$ cat config.mk
export PLATFORM = asap7
export DESIGN_NAME = wbus_arbiter
export DESIGN_NICKNAME = d
export VERILOG_FILES = /design/src/rtl/wbus_arbiter.sv
export SDC_FILE = /design/constraint.sdc
export NUM_CORES = 1
export LEC_CHECK = 0
export ABC_AREA = 0
export BUFFER_PORTS_ARGS = -buffer_cell BUFx2_ASAP7_75t_R
export CAP_MARGIN = 20
export CORE_ASPECT_RATIO = 1.75
export CORE_MARGIN = 3
export CORE_UTILIZATION = 53
export CORNER = WC
export DETAILED_ROUTE_END_ITERATION = 10
export PLACE_DENSITY = 0.82
export SYNTH_ARGS = -nofsm -noshare
export SYNTH_HDL_FRONTEND = slang
export SYNTH_SLANG_ARGS = --single-unit
$ cat constraint.sdc
# times in ps, capacitances in fF
create_clock -name iClk -period 502 [get_ports iClk]
set_input_delay 100.4 -clock iClk [delete_from_list [all_inputs] [get_ports iClk]]
set_output_delay 100.4 -clock iClk [all_outputs]
set_load 1 [all_outputs]
$ cat src/rtl/wbus_arbiter.sv
// Round-robin W-bus arbiter: grants one register-to-register transfer at a time and
// sequences it through DRIVE -> LOAD -> TURN so the bus always gets a dead cycle.
module wbus_arbiter #(
  parameter int unsigned NREQ = 4,
  parameter int unsigned NSRC = 8,
  parameter int unsigned NDST = 8,
  parameter int unsigned SRCW = 3
) (
  input  logic                   iClk,
  input  logic                   iRst_n,
  input  logic [NREQ-1:0]        iReq,
  input  logic [NREQ*SRCW-1:0]   iSrc,
  input  logic [NREQ*NDST-1:0]   iDst,
  output logic [NREQ-1:0]        oGnt,
  output logic [NREQ-1:0]        oDone,
  output logic [NSRC-1:0]        oEn,
  output logic [NDST-1:0]        oLoad,
  output logic                   oBusy
);

  localparam int unsigned PW = (NREQ > 1) ? $clog2(NREQ) : 1;

  typedef enum logic [1:0] {
    StIdle  = 2'd0,
    StDrive = 2'd1,
    StLoad  = 2'd2,
    StTurn  = 2'd3
  } state_e;

  state_e          state_q, state_d;
  logic [PW-1:0]   ptr_q, ptr_d;
  logic [PW-1:0]   win_q, win_d;
  logic [SRCW-1:0] src_q, src_d;
  logic [NDST-1:0] dst_q, dst_d;

  logic [NREQ-1:0] gnt_q, gnt_d;
  logic [NREQ-1:0] done_q, done_d;
  logic [NSRC-1:0] en_q, en_d;
  logic [NDST-1:0] load_q, load_d;
  logic            busy_q, busy_d;

  logic            found;
  logic [PW-1:0]   win;

  // Out-of-range source indices leave every driver off rather than aliasing.
  function automatic logic [NSRC-1:0] src_dec(input logic [SRCW-1:0] s);
    logic [NSRC-1:0] v;
    v = '0;
    for (int unsigned i = 0; i < NSRC; i++) begin
      if (32'(s) == i) v[i] = 1'b1;
    end
    return v;
  endfunction

  // Rotating priority scan starting at ptr_q, wrapping at NREQ.
  always_comb begin
    found = 1'b0;
    win   = '0;
    for (int unsigned i = 0; i < NREQ; i++) begin
      int unsigned k;
      k = 32'(ptr_q) + i;
      if (k >= NREQ) k = k - NREQ;
      if (!found && iReq[PW'(k)]) begin
        found = 1'b1;
        win   = PW'(k);
      end
    end
  end

  always_comb begin
    state_d = state_q;
    ptr_d   = ptr_q;
    win_d   = win_q;
    src_d   = src_q;
    dst_d   = dst_q;
    gnt_d   = '0;
    done_d  = '0;
    en_d    = '0;
    load_d  = '0;

    unique case (state_q)
      StIdle, StTurn: begin
        if (found) begin
          state_d    = StDrive;
          win_d      = win;
          src_d      = iSrc[32'(win)*SRCW +: SRCW];
          dst_d      = iDst[32'(win)*NDST +: NDST];
          ptr_d      = (32'(win) == NREQ - 1) ? '0 : win + PW'(1);
          gnt_d[win] = 1'b1;
          en_d       = src_dec(src_d);
        end else begin
          state_d = StIdle;
        end
      end
      StDrive: begin
        state_d = StLoad;
        en_d    = src_dec(src_q);
        load_d  = dst_q;
      end
      StLoad: begin
        state_d       = StTurn;
        done_d[win_q] = 1'b1;
      end
      default: state_d = StIdle;
    endcase

    busy_d = (state_d != StIdle);
  end

  always_ff @(posedge iClk) begin
    if (!iRst_n) begin
      state_q <= StIdle;
      ptr_q   <= '0;
      win_q   <= '0;
      src_q   <= '0;
      dst_q   <= '0;
      gnt_q   <= '0;
      done_q  <= '0;
      en_q    <= '0;
      load_q  <= '0;
      busy_q  <= 1'b0;
    end else begin
      state_q <= state_d;
      ptr_q   <= ptr_d;
      win_q   <= win_d;
      src_q   <= src_d;
      dst_q   <= dst_d;
      gnt_q   <= gnt_d;
      done_q  <= done_d;
      en_q    <= en_d;
      load_q  <= load_d;
      busy_q  <= busy_d;
    end
  end

  assign oGnt  = gnt_q;
  assign oDone = done_q;
  assign oEn   = en_q;
  assign oLoad = load_q;
  assign oBusy = busy_q;

  // Bus-safety invariants; outputs are registered so they track state_q directly.
  a_en_onehot0:   assert property (@(posedge iClk) $onehot0(oEn));
  a_gnt_onehot0:  assert property (@(posedge iClk) $onehot0(oGnt));
  a_done_onehot0: assert property (@(posedge iClk) $onehot0(oDone));
  a_load_in_load: assert property (@(posedge iClk) (oLoad != '0) |-> (state_q == StLoad));
  a_busy_state:   assert property (@(posedge iClk) oBusy == (state_q != StIdle));

endmodule

==> metrics.txt, run 1 <==
maximum clock rate 2180 MHz; Synth Instances 267; yosys warns 1; Post-Syn Nets 317; Power Density 9110 nW/µm²; Ant. Diodes 0; final global-route overflow total 0; Avg Synthesized Cell Area 0.123 µm²; CP endpoint kind flip-flop; ys flop type DFFHQNx1; CP required 584 ps; TritonCTS buffer count 5; drt drc 0; Placeable Area 58.8 µm²; largest net degree at the start of global routing 16; Post-Syn Area 32.9 µm²; CTS tree built; vias 2,357; layer with the highest usage M3; final core utilization 0.679; die area 196 µm²; worst-skew pair later-pin latency 83 ps; Routed WL 733 µm; Reg-to-Reg End src_q[2]; unrepaired setup endpoints after global routing no; Multi-input gate area 16.3 µm²; drt wl/cell 1.81 µm; Post-CTS Hold Fix Bufs 0; outcome complete, no violations; slew of the pin with the lowest slew margin 146 ps; Min Hold Slack 59.8 ps; R2R cell count 7; 1st-iter DRT viols 36; commonest non-fill, non-tap cell in the layout BUFx2; Worst Hold Endpoint src_q[2]; worst hold stages 2; vias in the first global route 2,297; Reg-to-Reg Start ptr_q[0]; # setup viols final 0; I/O pins 75; Clock transition at path regs 61 ps; M4 Usage GRT 0.0430; Die Ht 16.4 µm; # rows 37; Max-slew headroom 0.543; Seq cells post-synth 42; CTS resizes 0; Max Slew Vio Count 0; arrival time worst endpoint 541 ps; gr usage total 0.0452; Horiz. Die Dim 12.0 µm; hold path startpoint iRst_n; fin crit period 459 ps; area delta synth->final 21.6%; post-CTS setup buffer count 0; Post-DP HPWL 632 µm; first-pass GRT wire length 1.09 mm; DRT Pass-1 Iters 7; Hold Fails Final Rpt 0; CP Launch Type flip-flop; RD Place Congestion 0.507; Via-to-Cell Ratio 5.81; H-tree depth 2; setup ws final 43.3 ps; fill cell count 325; worst slack, placed 27.2 ps; Worst Hold Class in2reg; fin nets 381; Tcrit/Tclk final 0.914; Netlist cell types 30; Synth async-reset ratio 0; leak pwr 0.463 µW; most frequent cells in the layout BUFx2 (84), INVx1 (49), DFFHQNx1 (42), AND2x2 (38), OR3x1 (17); IR Drop Worst-Case VDD 6070 µV; fraction of layout cells with a size suffix above 1 0.452; sequential area share after synthesis 0.373; Crit Path Category reg2reg; Worst Path Max Fanout 15; M2 usage 0.0633; clk sinks 42; FF+latch area 12.2 µm²; CTS root buf BUFx2; R2R setup slack 43 ps; GR M3 Demand/Resource 0.0805; dominant cell type by area after synthesis DFFHQNx1; Layout Skew 8.67 ps; post-route ant nets 0; IO Port Bufs 74; max-cap check violation count 0; Setup TNS 0 ps; maximum clock insertion buffer count 2; top cell type's share of synthesized area 0.373; Initial Util 0.559; Synth area leaders DFFHQNx1 (37%), AND2x2 (10%), INVx1 (6.5%)
-- per-layer routing --
layer,routed length [µm],vias up
M1,-,1005
M2,190,1163
M3,307,140
M4,129,49
M5,105,0
M6,0,0
M7,0,-
-- cells in the mapped netlist, drive strengths merged (4+ instances only) --
cell	number
AO211	5
AND2	39
AO32	12
INV	49
NAND2	5
DFFHQN	42
NOR2	14
BUF	24
AND4	8
AND3	14
OA21	4
OR3	17
AO21	10
AO31	5
-- worst max path at each step --
stage / slack, ps / startpoint / endpoint
after floorplan: 66 / ptr_q[1] / oEn[0]
after global placement: 33 / iReq[0] / src_q[2]
after detailed placement: 27 / iReq[0] / src_q[2]
after CTS: 46 / ptr_q[0] / src_q[2]
after global routing: 33 / ptr_q[1] / dst_q[5]
final: 43 / ptr_q[0] / src_q[2]
-- area by class of cell --
cell class,count,share of cell area
Inverter,49,0.0536
Timing Repair Buffer,81,0.150
Multi-Input combinational cell,152,0.408
Tap cell,74,0.0540
Clock buffer,8,0.0281
Sequential cell,42,0.307
-- through the flow --
step | instances | power [µW] | cell area, µm²
after floorplan | 267 | 299 | 32.9
after global placement | 398 | 308 | 38.8
after detailed placement | 398 | 310 | 38.8
after CTS | 406 | 365 | 39.9
after global routing | 406 | 378 | 39.9
final | 406 | 364 | 39.9
-- registers in the layout (all words and copies together), names as in the netlist --
register / flops
oDone: 4
oGnt: 4
src_q: 3
ptr_q: 2
oLoad: 8
dst_q: 8
oEn: 8
oBusy: 1
win_q: 2
state_q: 2
-- power breakdown --
group	switching (µW)	total [µW]	leakage [µW]	internal [µW]
Clock	25.4	58.3	0.0207	33.0
Sequential	15.2	135	0.112	119
Combinational	84.0	171	0.330	86.9
-- worst max-delay path, stage by stage (launching register included) --
cell	delay, ps
DFFHQNx1	115
AND3x2	45
OR3x1	49
OR3x1	71
BUFx6f	48
AO21x1	35
AO22x2	54
OA21x2	41
-- cells by family (layout without fill, tap and decap cells) --
kind of cell           Yosys count  in the layout  synth area share
AND/OR/NAND/NOR                102            102             0.281
AO/OA/AOI/OAI                   48             48             0.205
flip-flops                      42             42             0.373
buffers and inverters           73            138             0.132
XOR/XNOR                         2              2           0.00976
(Power assumes the default switching activity.)
==> run 2: changes to the inputs <==
- CAP_MARGIN: 20 -> default
- CORE_ASPECT_RATIO: 1.75 -> default
- CORE_UTILIZATION: 53 -> 50
- PLACE_DENSITY: 0.82 -> 0.78
==> metrics.txt, run 2 (synthesized netlist as in run 1, its figures left out) <==
Worst Hold Class in2reg (unchanged); Multi-input gate area 16.3 µm² (unchanged); Top Family by Delay on Critical Path simple AND/OR/NAND/NOR gates (unchanged); unrepaired setup endpoints after global routing no (unchanged); H-tree depth 2 (unchanged); Post-DP HPWL 627 µm (was 632 µm); M4 Usage GRT 0.0391 (was 0.0430); CTS tree built (unchanged); Min Hold Slack 62.1 ps (was 59.8 ps); Finished Cell Area 39.2 µm² (was 39.9 µm²); Most common cell on crit path OR3x1 (unchanged); slew of the pin with the lowest slew margin 152 ps (was 146 ps); layer with the highest usage M3 (unchanged); I/O pins 75 (unchanged); Worst Path Max Fanout 13 (was 15); arrival time worst endpoint 540 ps (was 541 ps); drt wl/cell 1.86 µm (was 1.81 µm); worst path bufs/invs 1 (unchanged); worst-skew pair later-pin latency 78 ps (was 83 ps); Clock transition at path regs 54 ps (was 61 ps); final global-route overflow total 0 (unchanged); most frequent cells in the layout BUFx2 (86), INVx1 (49), DFFHQNx1 (42), AND2x2 (38), OR3x1 (17) (was BUFx2 (84), INVx1 (49), DFFHQNx1 (42), AND2x2 (38), OR3x1 (17)); M2 usage 0.0724 (was 0.0633); CP max stage delay 112 ps (was 115 ps); worst slack, placed 19.9 ps (was 27.2 ps); first-pass GRT wire length 1.12 mm (was 1.09 mm); # setup viols final 0 (unchanged); fraction of layout cells with a size suffix above 1 0.453 (was 0.452); CTS resizes 0 (unchanged); fin crit period 461 ps (was 459 ps); drt drc 0 (unchanged); Placeable Area 63.0 µm² (was 58.8 µm²); Post-CTS Hold Fix Bufs 0 (unchanged); TritonCTS buffer count 5 (unchanged); Die Ht 14.1 µm (was 16.4 µm); largest net degree at the start of global routing 17 (was 16); CTS root buf BUFx2 (unchanged); leak pwr 0.457 µW (was 0.463 µW); Via-to-Cell Ratio 5.93 (was 5.81); clk sinks 42 (unchanged); vias 2,320 (was 2,357); maximum clock insertion buffer count 2 (unchanged); GR M3 Demand/Resource 0.0764 (was 0.0805); crit-path cells AND3x2, OR3x1, OR3x1, BUFx6f, AND2x2, OR3x1, AO32x1 (was AND3x2, OR3x1, OR3x1, BUFx6f, AO21x1, AO22x2, OA21x2); CP endpoint kind flip-flop (unchanged); DRT Pass-1 Iters 2 (was 7); placed cell areas 38.5 µm² (was 38.8 µm²); Ant. Diodes 0 (unchanged); max-cap check violation count 0 (unchanged); Final Non-Filler Cells 391 (was 406); Tcrit/Tclk final 0.918 (was 0.914); commonest non-fill, non-tap cell in the layout BUFx2 (unchanged); post-CTS setup buffer count 0 (unchanged); post-route ant nets 0 (unchanged); fill cell count 371 (was 325); Power Density 8870 nW/µm² (was 9110 nW/µm²); Layout Skew 6.79 ps (was 8.67 ps); setup ws final 41.3 ps (was 43.3 ps); vias in the first global route 2,266 (was 2,297); CP Launch Type flip-flop (unchanged); slowest CP cell DFFHQNx1 (unchanged); FF+latch area 12.2 µm² (unchanged); outcome complete, no violations (unchanged); Initial Util 0.522 (was 0.559); area delta synth->final 19.4% (was 21.6%); Crit Path Category reg2reg (unchanged); placed cell count 383 (was 398); 1st-iter DRT viols 91 (was 36); IR Drop Worst-Case VDD 2460 µV (was 6070 µV); Hold Fails Final Rpt 0 (unchanged); Setup TNS 0 ps (unchanged); CP required 582 ps (was 584 ps); die area 199 µm² (was 196 µm²); maximum clock rate 2170 MHz (was 2180 MHz); RD Place Congestion 0.523 (was 0.507); Max Slew Vio Count 0 (unchanged); IO Port Bufs 74 (unchanged); Horiz. Die Dim 14.1 µm (was 12.0 µm); gr usage total 0.0451 (was 0.0452); # rows 29 (was 37); Max-slew headroom 0.527 (was 0.543); fin nets 382 (was 381); Routed WL 728 µm (was 733 µm)
run 2: cell count changes in the layout (fill, tap and decap cells not counted), sizes merged:
cell | before | now
BUF | 89 | 90
run 2: worst register-to-register path, stage delays in order, from the launching register on:
cell and delay, ps:
DFFHQNx1 112, AND3x2 46, OR3x1 49, OR3x1 80, BUFx6f 51, AND2x2 34, OR3x1 43, AO32x1 47
run 2: per-stage QoR:
stage / utilization / total power, µW
after global routing: 0.623 / 364
after detailed placement: 0.611 / 311
after CTS: 0.623 / 350
final: 0.623 / 348
after global placement: 0.611 / 308
after floorplan: - / 299
run 2: final timing paths:
check	cells after the start	slack (ps)	start	end
hold / removal	2	62	iRst_n	oBusy
setup / recovery	7	41	ptr_q[0]	dst_q[7]
hold reg to reg	1	78	dst_q[1]	oLoad[1]
setup reg to reg	7	41	ptr_q[0]	dst_q[7]
run 2: routing by layer:
layer	wire (µm)	up-vias	part of all wire
M1	-	1007	-
M2	207	1120	0.28
M3	291	138	0.40
M4	129	55	0.18
M5	100	0	0.14
M6	0	0	0
M7	0	-	0
run 2: cell type report:
class | count | share of cell area
Tap cell | 58 | 0.0431
Multi-Input combinational cell | 152 | 0.415
Inverter | 49 | 0.0546
Clock buffer | 8 | 0.0193
Timing Repair Buffer | 82 | 0.156
Sequential cell | 42 | 0.312
run 2: power breakdown:
part           internal [µW]  switching (µW)  leakage, µW
logic                   87.7            83.3        0.333
clock network           18.8            23.6       0.0118
registers                119            15.3        0.112
==> run 3: changes to the inputs <==
- CORE_UTILIZATION: 50 -> 35
- PLACE_DENSITY: 0.78 -> default
- SLEW_MARGIN: default -> 20
==> metrics.txt, run 3 (synthesized netlist as in run 1, its figures left out) <==
outcome complete, no violations (unchanged); Power Density 8710 nW/µm² (was 8870 nW/µm²); IR Drop Worst-Case VDD 2060 µV (was 2460 µV); Most common cell on crit path OR3x1 (unchanged); Horiz. Die Dim 15.7 µm (was 14.1 µm); crit-path cells AND3x2, OR3x1, OR3x1, BUFx6f, AND2x2, OR3x1, AO32x1 (unchanged); Min Hold Slack 60.0 ps (was 62.1 ps); maximum clock insertion buffer count 2 (unchanged); I/O pins 75 (unchanged); Placeable Area 88.2 µm² (was 63.0 µm²); slew of the pin with the lowest slew margin 152 ps (about the same); R2R setup slack 38 ps (was 41 ps); vias 2,351 (was 2,320); CP required 581 ps (was 582 ps); Reg-to-Reg Start ptr_q[0] (unchanged); CTS tree built (unchanged); Ant. Diodes 0 (unchanged); commonest non-fill, non-tap cell in the layout BUFx2 (unchanged); Worst Hold Class in2reg (unchanged); Initial Util 0.372 (was 0.522); Routed WL 786 µm (was 728 µm); fill cell count 501 (was 371); area delta synth->final 19.5% (was 19.4%); maximum clock rate 2160 MHz (was 2170 MHz); clk sinks 42 (unchanged); CP endpoint kind flip-flop (unchanged); CP Launch Type flip-flop (unchanged); unrepaired setup endpoints after global routing no (unchanged); most frequent cells in the layout BUFx2 (84), INVx1 (49), DFFHQNx1 (42), AND2x2 (38), OR3x1 (17) (was BUFx2 (86), INVx1 (49), DFFHQNx1 (42), AND2x2 (38), OR3x1 (17)); Worst Hold Endpoint oBusy (unchanged); post-CTS setup buffer count 0 (unchanged); arrival time worst endpoint 543 ps (was 540 ps); Post-CTS Hold Fix Bufs 0 (unchanged); largest net degree at the start of global routing 17 (unchanged); Clock transition at path regs 57 ps (was 54 ps); drt drc 0 (unchanged); CTS resizes 0 (unchanged); # setup viols final 0 (unchanged); fin crit period 464 ps (was 461 ps); total power 342 µW (was 348 µW); Reg-to-Reg End dst_q[7] (unchanged); worst hold stages 2 (unchanged); CTS root buf BUFx2 (unchanged); gr usage total 0.0379 (was 0.0451); R2R cell count 7 (unchanged); Tcrit/Tclk final 0.924 (was 0.918); final core utilization 0.445 (was 0.623); Setup TNS 0 ps (unchanged); drt wl/cell 1.97 µm (was 1.86 µm); Post-DP HPWL 662 µm (was 627 µm); post-route ant nets 0 (unchanged); TritonCTS buffer count 5 (unchanged); Max Slew Vio Count 0 (unchanged); final global-route overflow total 0 (unchanged); Worst Path Max Fanout 13 (unchanged); slowest CP cell DFFHQNx1 (unchanged); max-cap check violation count 0 (unchanged); fraction of layout cells with a size suffix above 1 0.450 (was 0.453); die area 246 µm² (was 199 µm²); leak pwr 0.451 µW (was 0.457 µW); RD Place Congestion 0.551 (was 0.523); Layout Skew 7.50 ps (was 6.79 ps); Max-slew headroom 0.525 (was 0.527); worst-skew pair later-pin latency 79 ps (was 78 ps); Crit Path Category reg2reg (unchanged); first-pass GRT wire length 1.18 mm (was 1.12 mm); Hold Fails Final Rpt 0 (unchanged); CP max stage delay 112 ps (about the same); IO Port Bufs 74 (unchanged); H-tree depth 2 (unchanged); vias in the first global route 2,263 (was 2,266); DRT Pass-1 Iters 6 (was 2); Die Ht 15.7 µm (was 14.1 µm); 1st-iter DRT viols 56 (was 91); Via-to-Cell Ratio 5.89 (was 5.93); fin nets 381 (was 382); # rows 34 (was 29); hold path startpoint iRst_n (unchanged)
run 3: cell count changes in the layout (fill, tap and decap cells not counted), sizes merged:
cell and delta:
INV +1, BUF -3
run 3: cell type report:
| type | count | area, µm² | area share |
|---|---|---|---|
| clock inverter | 1 | 0.0729 | 0.00186 |
| tap | 68 | 1.98 | 0.0505 |
| inverter | 49 | 2.14 | 0.0546 |
| sequential | 42 | 12.2 | 0.312 |
| multi-input combinational | 152 | 16.3 | 0.415 |
| timing repair buffer | 81 | 6.05 | 0.154 |
| clock buffer | 6 | 0.481 | 0.0123 |
run 3: power breakdown:
group	internal, µW	switching, µW	total (µW)
Combinational	87.7	84.3	172
Sequential	119	15.2	134
Clock	11.5	23.7	35.2
Total	218	123	342
run 3: worst max-delay path by stage:
stage	from	end	slack (ps)	cells after the start
5_1_grt	ptr_q[1]	dst_q[4]	25	7
3_3_place_gp	iReq[0]	dst_q[2]	21	8
4_1_cts	ptr_q[1]	dst_q[7]	40	7
6_report	ptr_q[0]	dst_q[7]	38	7
3_5_place_dp	iReq[0]	dst_q[7]	18	8
2_1_floorplan	ptr_q[1]	oEn[0]	66	8
run 3: layer usage:
metal | GRT usage | wire length [µm]
M2 | 0.0690 | 271
M3 | 0.0641 | 315
M4 | 0.0253 | 101
M5 | 0.0303 | 98
M6 | 0 | 0
M7 | 0 | 0
run 3: stage by stage:
step	instances	setup slack (ps)	cell area, µm²
4_1_cts	399	40.0	39.3
3_5_place_dp	392	18.0	38.7
5_1_grt	399	24.5	39.3
6_report	399	38.3	39.3
2_1_floorplan	267	65.9	32.9
3_3_place_gp	392	21.4	38.7
run 3: worst max-delay path, delay by kind of cell, from the launching register on:
kind                   cells  cell delay (ps)
AND/OR/NAND/NOR            5              251
buffers and inverters      1               51
flip-flops                 1              112
AO/OA/AOI/OAI              1               47
